### config.mk
export PLATFORM = asap7
export DESIGN_NAME = id_token_scanner_flat
export DESIGN_NICKNAME = d
export VERILOG_FILES = /design/src/rtl/id_token_if.sv /design/src/rtl/id_token_scanner.sv /design/src/flat_wrapper.sv
export SDC_FILE = /design/constraint.sdc
export NUM_CORES = 1
export LEC_CHECK = 0
export BUFFER_PORTS_ARGS = -buffer_cell BUFx2_ASAP7_75t_R
export CAP_MARGIN = 5
export CORE_ASPECT_RATIO = 0.9
export CORE_MARGIN = 2
export CORE_UTILIZATION = 30
export CORNER = BC
export CTS_BUF_LIST = BUFx8_ASAP7_75t_R
export CTS_CLUSTER_SIZE = 28
export DETAILED_ROUTE_END_ITERATION = 12
export PLACE_DENSITY = 0.48
export SYNTH_ARGS = -nofsm -noshare
export SYNTH_HDL_FRONTEND = slang
export SYNTH_SLANG_ARGS = --single-unit
### constraint.sdc
# times in ps, capacitances in fF
create_clock -name clk -period 570 [get_ports clk]
set_input_delay 0 -clock clk [delete_from_list [all_inputs] [get_ports clk]]
set_output_delay 0 -clock clk [all_outputs]
set_load 2 [all_outputs]
### src/rtl/id_token_if.sv
// id_token_if: character stream inputs and token status outputs of id_token_scanner.
interface id_token_if #(parameter int LEN_W = 8, parameter int CNT_W = 16);
  logic [7:0]       char;
  logic             char_valid;
  logic             underscore_en;
  logic             clear;
  logic             match;
  logic [LEN_W-1:0] cur_len;
  logic             token_done;
  logic [LEN_W-1:0] last_len;
  logic [CNT_W-1:0] token_count;
  modport master (output char, char_valid, underscore_en, clear,
                  input  match, cur_len, token_done, last_len, token_count);
  modport slave  (input  char, char_valid, underscore_en, clear,
                  output match, cur_len, token_done, last_len, token_count);
endinterface

### src/rtl/id_token_scanner.sv
// id_token_scanner: recognises alpha+ digit{MIN_DIGITS,} tokens and reports length and count statistics.
module id_token_scanner #(
  parameter int MIN_DIGITS = 1,
  parameter int LEN_W      = 8,
  parameter int CNT_W      = 16
) (
  input logic       clk,
  input logic       rst_n,
  id_token_if.slave tok
);
  typedef enum logic [1:0] {IDLE, ALPHA, DIGIT, MATCH} state_t;
  state_t           state_q, state_d;
  logic [LEN_W-1:0] len_q, len_d, last_q, last_d, len_inc;
  logic [3:0]       dcnt_q, dcnt_d, dcnt_inc;
  logic [CNT_W-1:0] cnt_q, cnt_d;
  logic             done_q, done_d, is_digit, is_alpha, reach;
  assign is_digit = tok.char >= 8'd48 && tok.char <= 8'd57;
  assign is_alpha = (tok.char >= 8'd65 && tok.char <= 8'd90) || (tok.char >= 8'd97 && tok.char <= 8'd122) ||
                    (tok.char == 8'd95 && tok.underscore_en);
  assign len_inc  = &len_q ? len_q : len_q + LEN_W'(1);
  assign dcnt_inc = dcnt_q >= 4'(MIN_DIGITS) ? dcnt_q : dcnt_q + 4'd1;
  // dcnt is zero in ALPHA and saturated in MATCH, so one digit rule covers every non-idle state
  assign reach    = dcnt_inc >= 4'(MIN_DIGITS);
  always_comb begin
    state_d = state_q;
    len_d   = len_q;
    dcnt_d  = dcnt_q;
    last_d  = last_q;
    cnt_d   = cnt_q;
    done_d  = 1'b0;
    if (tok.clear) begin
      state_d = IDLE;
      len_d   = '0;
      dcnt_d  = '0;
      last_d  = '0;
      cnt_d   = '0;
    end else if (tok.char_valid) begin
      if (is_digit && state_q != IDLE) begin
        len_d   = len_inc;
        dcnt_d  = dcnt_inc;
        state_d = reach ? MATCH : DIGIT;
      end else if (is_alpha) begin
        state_d = ALPHA;
        len_d   = state_q == ALPHA ? len_inc : LEN_W'(1);
        dcnt_d  = '0;
      end else begin
        state_d = IDLE;
        len_d   = '0;
        dcnt_d  = '0;
      end
      done_d = state_q == MATCH && !is_digit;
      last_d = done_d ? len_q : last_q;
      cnt_d  = done_d && !(&cnt_q) ? cnt_q + CNT_W'(1) : cnt_q;
    end
  end
  always_ff @(posedge clk or negedge rst_n) begin
    if (!rst_n) begin
      state_q <= IDLE;
      len_q   <= '0;
      dcnt_q  <= '0;
      last_q  <= '0;
      cnt_q   <= '0;
      done_q  <= 1'b0;
    end else begin
      state_q <= state_d;
      len_q   <= len_d;
      dcnt_q  <= dcnt_d;
      last_q  <= last_d;
      cnt_q   <= cnt_d;
      done_q  <= done_d;
    end
  end
  assign tok.match       = state_q == MATCH;
  assign tok.cur_len     = len_q;
  assign tok.token_done  = done_q;
  assign tok.last_len    = last_q;
  assign tok.token_count = cnt_q;
endmodule

### src/flat_wrapper.sv
// flat-port wrapper written by rule: the top's interface ports become plain ports
module id_token_scanner_flat 
#(
  parameter int MIN_DIGITS = 1,
  parameter int LEN_W      = 8,
  parameter int CNT_W      = 16
)
  (clk, rst_n, tok_char, tok_char_valid, tok_underscore_en, tok_clear, tok_match, tok_cur_len, tok_token_done, tok_last_len, tok_token_count);
  id_token_if #(.LEN_W(LEN_W), .CNT_W(CNT_W)) tok_i ();
  input logic clk;
  input logic rst_n;
  input wire logic [$bits(tok_i.char)-1:0] tok_char;
  input wire logic [$bits(tok_i.char_valid)-1:0] tok_char_valid;
  input wire logic [$bits(tok_i.underscore_en)-1:0] tok_underscore_en;
  input wire logic [$bits(tok_i.clear)-1:0] tok_clear;
  output wire logic [$bits(tok_i.match)-1:0] tok_match;
  output wire logic [$bits(tok_i.cur_len)-1:0] tok_cur_len;
  output wire logic [$bits(tok_i.token_done)-1:0] tok_token_done;
  output wire logic [$bits(tok_i.last_len)-1:0] tok_last_len;
  output wire logic [$bits(tok_i.token_count)-1:0] tok_token_count;
  assign tok_i.char = tok_char;
  assign tok_i.char_valid = tok_char_valid;
  assign tok_i.underscore_en = tok_underscore_en;
  assign tok_i.clear = tok_clear;
  assign tok_match = tok_i.match;
  assign tok_cur_len = tok_i.cur_len;
  assign tok_token_done = tok_i.token_done;
  assign tok_last_len = tok_i.last_len;
  assign tok_token_count = tok_i.token_count;
  id_token_scanner #(.MIN_DIGITS(MIN_DIGITS), .LEN_W(LEN_W), .CNT_W(CNT_W)) u_core (.clk(clk), .rst_n(rst_n), .tok(tok_i));
endmodule
* Yosys cells after proc, flatten, opt, wreduce, memory -nomap -nowiden *
Cells that the tools add are included.

storage, ports and cells
  register bits = 39
  logic and storage cells = 62

cells by class
  $add $sub $neg = 3
  $lt $le $gt $ge = 8
  eq/ne operators = 3
  multiplexer cells = 23
  reductions and logical operators = 19

operator list
  operator                                                                           number
  8-bit 2-to-1 mux                                                                   9
  16-bit 2-to-1 mux                                                                  3
  16-bit by 1-bit adder with 16-bit output (second input constant)                   1
  8-bit by 7-bit >= comparator with 1-bit output (second input constant)             2
  8-bit by 7-bit less-or-equal comparator with 1-bit output (second input constant)  2
  4-bit 2-to-1 mux                                                                   4
  16-bit AND reduction                                                               1
  8-bit by 1-bit adder with 8-bit output (second input constant)                     1
  8-bit by 7-bit equality test with 1-bit output (second input constant)             1
  4-bit by 1-bit >= comparator with 1-bit output (second input constant)             2
  8-bit by 6-bit >= comparator with 1-bit output (second input constant)             1
  8-bit by 6-bit less-or-equal comparator with 1-bit output (second input constant)  1
  8-bit AND reduction                                                                1
  2-bit nonzero test                                                                 4
  1-bit logical AND                                                                  7
  2-bit 2-to-1 mux                                                                   3
  4-bit by 1-bit adder with 4-bit output (second input constant)                     1
  1-bit 2-to-1 mux                                                                   4
  2-bit AND reduction                                                                2
  2-bit by 1-bit equality test with 1-bit output (second input constant)             1
  2-bit equality test (second input constant)                                        1
  1-bit logical NOT                                                                  2
  1-bit logical OR                                                                   2

* Logic depth before layout (Yosys ltp) *
Gate-level depths: netlist (run 1).

  word-level depth = 8
  gate-level depth with buffers = 7
  mapped depth without buffers = 6

* Least setup slack after synthesis (run 1) *
OpenSTA, ideal clock, no wires.

  path kind = flip-flop to flip-flop
  start point = register u_core.cnt_q[3], in the netlist u_core.tok.token_count[3]
  end point = register u_core.cnt_q[8], in the netlist u_core.tok.token_count[8]
  library setup time = 15.6 ps
  arrival = 225.9 ps
  required time = 554.4 ps
  setup slack = 328.5 ps
  cell stages (with the launch flop) = 7
  buffers on the path = 1
  period minus slack after synthesis = 241.5 ps
  cell sequence = DFFASRHQNx1 > OR5x1 > OR3x2 > OR5x2 > BUFx6f > OA211x2 > OAI22x1

between the ends
  word-level cells in the longest chain between the ends = 5
  elaborated cells between the ends (all ways) = 9

RTL lines
  item                                                                              RTL line                RTL
  start: declaration                                                                id_token_scanner.sv:15  logic [CNT_W-1:0] cnt_q, cnt_d;
  start signal: assignment                                                          id_token_scanner.sv:69  cnt_q <= cnt_d;
  branches (longest 5 deep; another with 16-bit by 1-bit adder with 16-bit output)  --

Parallel ways; which one is timed is not known. The select of a mux whose other input is x is not followed.
A chain may end at the register's enable or synchronous reset.

* Worst setup path after layout (run 1) *
  start point = register u_core.cnt_q[3], in the netlist u_core.tok.token_count[3]
  end point = register u_core.cnt_q[9], in the netlist u_core.tok.token_count[9]

Same word-level chain as after synthesis.

==> flow_metrics.tcl, run 1 <==
set metrics [dict create \
    seq_area_frac_synth_pct 42.7 \
    synthCells 230 \
    fin_nets 326 \
    crit_fanout 15 \
    cts_made_buffers 5 \
    setup_violations 0 \
    p_total_uw 149 \
    slew_viol_final 0 \
    syn_area_per_cell_sq_um 0.135 \
    wl_m4_um 49 \
    ys_ff_latch 35 \
    dieArea_sq_um 201 \
    postLayoutCellArea_sq_um 38.7 \
    die_w_um 14.7 \
    cts_resized 0 \
    vias 2414 \
    cts_root_buf "BUFx8" \
    die_h_um 13.7 \
    syn_area_sq_um 31.1 \
    drtIter0Drc 54 \
    ys_warn_count 1 \
    path_class "flop to flop" \
    final_antenna_net_count 0 \
    setup_ws_ps 299 \
    pre_cts_slack_ps 302 \
    p_leak_uw 0.0183 \
    vias_per_cell 6.30 \
    slew_headroom_pct 64.9 \
    grt_pass1_wl_um 1140 \
    placed_area_sq_um 37.1 \
    r2r_cells 5 \
    wl_m2_um 290 \
    rrSetupSlack_ps 299 \
    clockBufferDepth 2 \
    postCtsHoldBufs 7 \
    ios 47 \
    grt_pass1_vias 2194 \
    power_density_nw_per_um2 3850 \
    crit_path_end_kind "flop" \
    fin_tns_setup_ps 0 \
    fin_skew_ps 2.04 \
    wl_per_cell_um 1.85 \
    wl_m3_um 340 \
    drc 0 \
    required_ps 592 \
    coreArea_sq_um 101 \
    synth_cell_type_count 34 \
    startpoint_type "flop" \
    tightestPinTransition_ps 112 \
    h-tree-depth 2 \
    grt.overflow.total 0 \
    wirelength_um 708 \
    fmax_mhz 3690 \
    portBuffers 46 \
    hold_viol 0 \
    n_antenna_cell 0 \
    cts_sinks 35 \
    min_path_type "primary input to flop" \
    clk_latency_ps 36 \
    dp_hpwl_um 533 \
    cts.clk_slew.worst_paths_ps 12 \
    tritoncts "built" \
    rsz0062_at_grt "no" \
    worstPathArrival_ps 293 \
    gp_congestion 0.547 \
    drv_cap 0 \
    period_minus_slack_ps 271 \
    initial_core_util_pct 30.9 \
    syn_to_final_growth_pct 24.5 \
    gr-usage-all-layers_pct 4.38 \
    status "finished clean" \
    hold_depth 4 \
    ir_drop_mv 1.40 \
    cts_setup_buffers 0 \
    drive_above_1_share_pct 31.6 \
    min_period_over_period_pct 47.5 \
    grt_max_degree 21 \
    rows 35 \
    dr.pass1.iters 2 \
]
==> cell usage in the layout, fill, tap and decap left out, types with 2 or more instances in the layout <==
cell type,n
AND2x2,13
AND3x1,8
AND4x1,3
AND5x1,3
AO21x1,18
AO221x1,4
AO32x1,5
AOI21x1,3
BUFx2,53
BUFx8,6
DFFASRHQNx1,35
INVx1,40
INVx2,2
NAND2x1,6
NAND3x1,2
NOR2x1,19
OA211x2,11
OA21x2,4
OAI21x1,5
OAI22x1,14
OR2x2,3
OR3x1,7
OR4x1,3
OR5x1,2
TIEHIx1,35
==> final cells by class <==
class	instances	area, sq um
clock buffers	6	1.05
clock inverters	1	0.0583
multi-input cells	142	15.1
fillers	524	61.8
repair buffers	53	3.86
well taps	70	2.04
inverters	41	1.81
tie cells	35	1.53
flip-flops and latches	35	13.3
==> sequential cells by signal (all words and copies together), names as in the netlist <==
signal,flops
u_core.tok.token_done,1
u_core.tok.last_len,8
u_core.tok.token_count,16
u_core.tok.cur_len,8
u_core.state_q,2
==> path summary, 6_finish.rpt <==
check,from,end
worst max-delay path,u_core.tok.token_count[3],u_core.tok.token_count[9]
worst min-delay path,tok_char_valid,u_core.tok.cur_len[0]
worst max register to register,u_core.tok.token_count[3],u_core.tok.token_count[9]
worst min register to register,u_core.tok.cur_len[6],u_core.tok.last_len[6]
max in group asynchronous,rst_n,u_core.tok.last_len[7]
min in group asynchronous,rst_n,u_core.tok.cur_len[4]
==> cells in the mapped netlist, drive strengths merged <==
cell type / n / area share, %
OR2: 4 / 1.2
AND4: 4 / 1.4
OAI21: 5 / 1.9
DFFASRHQN: 35 / 43
OR5: 3 / 1.2
AO21: 18 / 5.1
AO31: 1 / 0.75
NAND3: 2 / 1.0
AOI22: 1 / 0.47
TIEHI: 1 / 0.14
AO32: 5 / 1.9
NOR2: 19 / 5.3
INV: 41 / 5.8
NOR3: 1 / 0.52
AND2: 13 / 3.7
OAI22: 14 / 6.6
AND5: 3 / 1.1
AOI21: 3 / 1.1
OA21: 4 / 1.3
AO221: 4 / 1.9
AND3: 8 / 2.3
BUF: 11 / 2.8
OA211: 11 / 4.1
OR3: 9 / 2.7
OR4: 4 / 1.4
NAND2: 6 / 1.7
==> layer usage <==
layer / vias to the layer above / share of wire, % / track usage [%]
M7: - / 0 / 0
M6: 0 / 0 / 0
M2: 1332 / 41 / 9.62
M5: 0 / 3.8 / 1.37
M4: 31 / 6.9 / 1.51
M1: 931 / - / -
M3: 120 / 48 / 8.80
==> where the power goes <==
group / leakage (uW) / switching (uW) / internal [uW]
clock: 0.000946 / 32.2 / 48.1
sequential: 0.00348 / 0.723 / 50.5
combinational: 0.0139 / 11.7 / 5.87
total: 0.0183 / 44.6 / 104
==> worst max-delay path, stage by stage (launching register included) <==
cell	delay, ps
DFFASRHQNx1	50
OR5x1	45
OR3x2	36
OR5x2	59
NAND2x1	35
AO32x1	28
==> kinds of logic after synthesis <==
family / after synthesis / share of synthesized area (%)
and+or+nand+nor: 76 / 23.5
AOI/OAI and AO/OA: 66 / 25.1
buffers and inverters: 52 / 8.63
DFF: 35 / 42.7
other: 1 / 0.141
==> per-stage QoR <==
stage                     utilization [%]  instances  hold WS, ps
after floorplan                         -        264        -16.9
after detailed placement             36.9        369         25.6
after CTS                            38.5        383         4.50
after global placement               36.9        369         25.0
final                                38.5        383         4.84
after global routing                 38.5        383         6.97
(Power assumes the default switching activity.)
==> inputs of run 2 (changes only) <==
ABC_AREA = 1   (was default)
PLACE_DENSITY = 0.49   (was 0.48)
clock period = 230 ps   (was 570 ps; I/O delays follow)
==> flow_metrics.tcl, run 2 <==
set metrics [dict create \
    rows 37 \
    tritoncts "built" \
    cp_slowest_cell "DFFASRHQNx1" \
    portBuffers 46 \
    drv_cap 0 \
    clockBufferDepth 2 \
    setup_violations 0 \
    h-tree-depth 2 \
    hold_depth 7 \
    grt.overflow.total 0 \
    drive_above_1_share_pct 32.8 \
    synth_top_area_share_pct 38.5 \
    synth_top_cells_by_area "DFFASRHQNx1 (39%), NAND2x1 (11%), OAI21x1 (6.4%), INVx1 (5.6%), NAND2x2 (4.7%)" \
    crit_path_end_kind "flop" \
    path_class "flop to flop" \
    crit_fanout 9 \
    largest_reg_flops 16 \
    min_to "u_core.tok.cur_len[0]" \
    dr.pass1.iters 2 \
    synth_cell_type_count 29 \
    synthCells 253 \
    cp.depth 8 \
    ir_drop_mv 4.65 \
    cpPeakStageDelay_ps 53 \
    r2r-start "u_core.tok.token_count[1]" \
    clk_latency_ps 37 \
    reg2reg_to "u_core.tok.token_count[7]" \
    wirelength_um 696 \
    grt_pass1_wl_um 1140 \
    async_reset_ff_share_pct 100 \
    dp_hpwl_um 543 \
    coreArea_sq_um 112 \
    period_minus_slack_ps 213 \
    required_ps 252 \
    hold_viol 0 \
    fmax_mhz 4690 \
    n_antenna_cell 0 \
    wl_per_cell_um 1.65 \
    ys_warn_count 1 \
    fin_tns_setup_ps 0 \
    syn_area_per_cell_sq_um 0.136 \
    cts_root_buf "BUFx8" \
    yosys-top-cells-count "INVx1 (44), NAND2x1 (44), DFFASRHQNx1 (35), OAI21x1 (19), NOR2x1 (17)" \
    cp_cell_sequence "NOR2x2 -> NAND2x2 -> NOR3x2 -> NAND3x2 -> NOR3x2 -> NOR2x2 -> NAND2x1 -> NAND2x1" \
    fin_skew_ps 2.22 \
    grt_pass1_vias 2222 \
    vias_per_cell 5.45 \
    startpoint_type "flop" \
    cts_made_buffers 5 \
    die_h_um 14.2 \
    layout_commonest_cell "BUFx2" \
    p_leak_uw 0.0216 \
    vias 2300 \
    gp_congestion 0.522 \
    dp.cells 408 \
    die_w_um 15.3 \
    crit_family "simple AND/OR/NAND/NOR gates" \
    ys_ff_latch 35 \
    cts_sinks 35 \
    seq_area_frac_synth_pct 38.5 \
    worstPathArrival_ps 235 \
    yosysTopAreaCell "DFFASRHQNx1" \
    slew_headroom_pct 76.1 \
    initial_core_util_pct 30.7 \
    slew_viol_final 0 \
    fin_nets 360 \
    drc 0 \
    grt_max_degree 23 \
    fin_cells 422 \
    synthFlopType "DFFASRHQNx1" \
    syn_area_sq_um 34.4 \
    min_from "tok_char[6]" \
    min_path_type "primary input to flop" \
    crit_buf_inv 0 \
    cp-startpoint "u_core.tok.token_count[1]" \
    layout_common_cells "BUFx2 (52), INVx1 (45), NAND2x1 (44)" \
    min_period_over_period_pct 92.6 \
    drtIter0Drc 56 \
    power_density_nw_per_um2 8360 \
    ios 47 \
    rsz0062_at_grt "no" \
    rrSetupSlack_ps 17 \
    dieArea_sq_um 217 \
    final_antenna_net_count 0 \
    r2r_cells 8 \
    status "finished clean" \
    hold_ws_ps 2.51 \
    tightestPinTransition_ps 76.6 \
    syn_to_final_growth_pct 24.7 \
    cts.clk_slew.worst_paths_ps 12 \
    gr-usage-all-layers_pct 4.15 \
]
run 2: cell types whose count changed after synthesis, sizes merged, moves of 4 or more:
cell and change:
OA211 -11, XOR2 +10, INV +10, BUF -8, AND2 -6, OAI22 -13, AO22 +8, AO21 -8
OAI21 +14, NAND2 +49, AO221 -4, OR3 -9, AOI21 +7, AO32 -5
run 2: how the worst max path moves through the flow:
stage	to	slack, ps
4_1_cts	u_core.tok.token_count[7]	18
3_5_place_dp	u_core.tok.token_count[6]	20
3_3_place_gp	u_core.tok.token_count[0]	23
2_1_floorplan	u_core.tok.token_count[12]	17
6_report	u_core.tok.token_count[7]	17
5_1_grt	u_core.tok.token_count[9]	8
run 2: final cells by class:
cell class              instances  area (sq um)
fillers                       581          69.3
multi-input cells             163          18.4
flip-flops and latches         35          13.3
repair buffers                 56          4.20
inverters                      51          2.35
well taps                      74          2.16
tie cells                      35          1.53
clock buffers                   5         0.875
clock inverters                 3         0.190
run 2: cells by family (layout without fill, tap and decap cells):
kind of cell | Yosys count | after routing | share of synthesized area (%)
other cells | 1 | 35 | 0.127
buf+inv | 54 | 115 | 8.01
flops | 35 | 35 | 38.5
xor+xnor | 10 | 10 | 4.66
compound gates | 54 | 54 | 18.0
simple gates | 99 | 99 | 30.7
run 2: routing by layer:
metal	share of wire, %	track usage [%]	wire, um
M5	4.3	1.45	30
M3	43	7.44	302
M6	0	0	0
M4	6.8	1.77	47
M7	0	0	0
M2	46	9.74	317
run 2: per-stage QoR:
step                setup WS [ps]  power (uW)  utilization, %  instance area, sq um
detailed placement           20.0         168            36.9                  41.4
global route                 7.84         375            38.3                  42.9
finish                       17.0         359            38.3                  42.9
global placement             23.3         168            36.9                  41.4
floorplan                    17.5         155               -                  35.9
CTS                          18.2         365            38.3                  42.9
run 2: worst min-delay path: stages:
cell and delay [ps]:
BUFx2 10, INVx1 6, NOR2x1 7, OAI21x1 6, INVx1 6, AOI21x1 9, OAI21x1 6
run 2: repair_timing:
item | 4_1_cts | 5_1_grt
endpoints found under the setup margin | 0 | 0
hold endpoints to repair | 37 | 0
hold buffers | 6 | 0
setup buffers | 0 | 0
gates resized for setup | 0 | 0
run 2: power breakdown:
group          total, uW  switching (uW)  internal, uW
registers            125           0.546           125
clock network        192            88.4           104
logic               41.6            28.9          12.6
total                359             118           241
==> inputs of run 3 (changes only) <==
CELL_PAD_IN_SITES_DETAIL_PLACEMENT = 0   (was default)
CELL_PAD_IN_SITES_GLOBAL_PLACEMENT = 1   (was default)
PLACE_DENSITY = 0.59   (was 0.49)
==> flow_metrics.tcl, run 3 (synthesized netlist as in run 2, its figures left out) <==
set metrics [dict create \
    hold_viol 7 \
    cts_setup_buffers 0 \
    largest_reg_flops 16 \
    postLayoutCellArea_sq_um 42.9 \
    min_path_type "primary input to asynchronous set/reset pin" \
    placed_area_sq_um 41.4 \
    die_w_um 15.3 \
    clk_latency_ps 37 \
    violations "negative hold slack" \
    fmax_mhz 4710 \
    worstPathArrival_ps 235 \
    cts.clk_slew.worst_paths_ps 12 \
    layout_commonest_cell "BUFx2" \
    fin_util_pct 38.2 \
    power_frac_clock_pct 53.4 \
    cts_resized 0 \
    dieArea_sq_um 217 \
    wl_m2_um 313 \
    grt.overflow.total 0 \
    grt_pass1_vias 2216 \
    wl_per_cell_um 1.66 \
    path_class "flop to flop" \
    dr.pass1.iters 3 \
    startpoint_type "flop" \
    highest_layer "M5" \
    vias_per_cell 5.51 \
    clockBufferDepth 2 \
    wirelength_um 700 \
    power_frac_comb_pct 11.6 \
    initial_core_util_pct 30.7 \
    crit_path_end_kind "flop" \
    drtIter0Drc 29 \
    vias 2320 \
    rsz0062_at_grt "no" \
    drv_cap 0 \
    slew_viol_final 0 \
    wl_m3_um 305 \
    power_density_nw_per_um2 8340 \
    drive_above_1_share_pct 32.6 \
    setup_violations 0 \
    final_antenna_net_count 0 \
    grt_max_degree 25 \
    die_h_um 14.2 \
    h-tree-depth 2 \
    tritoncts "built" \
    layout_common_cells "BUFx2 (51), INVx1 (45), NAND2x1 (44)" \
    fin_skew_ps 1.84 \
    slew_headroom_pct 73.4 \
    crit_fanout 14 \
    fin_tns_setup_ps 0 \
    switching_power_uw 116 \
    gp_congestion 0.522 \
    status "finished, violations left" \
    ir_drop_mv 3.38 \
    n_antenna_cell 0 \
    syn_to_final_growth_pct 24.5 \
    dp_hpwl_um 543 \
    portBuffers 46 \
    cts_made_buffers 5 \
    ios 47 \
    cts_root_buf "BUFx8" \
    cts_sinks 35 \
    power_frac_seq_pct 35.1 \
    p_leak_uw 0.0216 \
    period_minus_slack_ps 212 \
    rows 37 \
    gr-usage-all-layers_pct 4.12 \
    switching_share_pct 32.6 \
    wl_m4_um 54 \
    tightestPinTransition_ps 85.2 \
    p_int_uw 241 \
    min_period_over_period_pct 92.3 \
    grt_pass1_wl_um 1120 \
    fin_nets 359 \
    coreArea_sq_um 112 \
    drc 0 \
    required_ps 253 \
    hold_ws_ps -1.83 \
]
-- run 3: cell count changes in the layout (fill, tap and decap cells not counted), sizes merged --
cell,previous run,this run
BUF,61,60
-- run 3: cell type report --
cell class / instances / area (sq um)
clock inverters: 3 / 0.190
multi-input cells: 163 / 18.4
fillers: 593 / 69.4
tie cells: 35 / 1.53
clock buffers: 5 / 0.875
repair buffers: 55 / 4.13
well taps: 74 / 2.16
flip-flops and latches: 35 / 13.3
inverters: 51 / 2.35
-- run 3: power groups by stage --
| stage | Clock (uW) | Sequential [uW] | Combinational, uW |
|---|---|---|---|
| 3_3_place_gp | 0 | 128 | 39.7 |
| 4_1_cts | 195 | 125 | 41.7 |
| 2_1_floorplan | 0 | 128 | 26.3 |
| 5_1_grt | 202 | 125 | 44.2 |
| 6_report | 191 | 125 | 41.3 |
| 3_5_place_dp | 0 | 128 | 39.7 |
-- run 3: path summary, 6_finish.rpt --
path,startpoint,end,slack [ps],cells after the start
max,u_core.tok.token_count[1],u_core.tok.token_count[12],18,9
min,rst_n,u_core.tok.token_done,-2,3
max reg2reg,u_core.tok.token_count[1],u_core.tok.token_count[12],18,9
min reg2reg,u_core.tok.token_count[10],u_core.tok.token_count[10],47,1
max in group asynchronous,rst_n,u_core.tok.last_len[0],179,4
min in group clk,tok_char[6],u_core.tok.cur_len[0],3,7
-- run 3: what timing repair did --
action | in CTS | in global routing
hold buffers | 5 | 0
endpoints found under the setup margin | 0 | 0
endpoints found under the hold margin | 37 | 0
-- run 3: routing by layer --
metal  global-route usage [%]  vias to the layer above
M1                          -                      933
M5                       1.37                        0
M2                       9.37                     1273
M3                       7.63                       87
M6                          0                        0
M7                          0                        -
M4                       1.84                       27
-- run 3: critical path, cell delays in order (launching register included) --
cell	delay, ps
DFFASRHQNx1	53
NOR2x2	16
NAND2x2	22
NOR2x2	15
NAND3x2	14
NOR2x2	16
NAND2x2	11
OAI21x1	9
BUFx6f	22
OAI21x1	14
-- run 3: stage by stage --
stage          total power [uW]  instances  setup slack (ps)
2_1_floorplan               155        287              17.5
3_3_place_gp                168        408              21.2
3_5_place_dp                168        408              19.3
4_1_cts                     362        421              17.3
5_1_grt                     372        421              4.87
6_report                    357        421              17.7
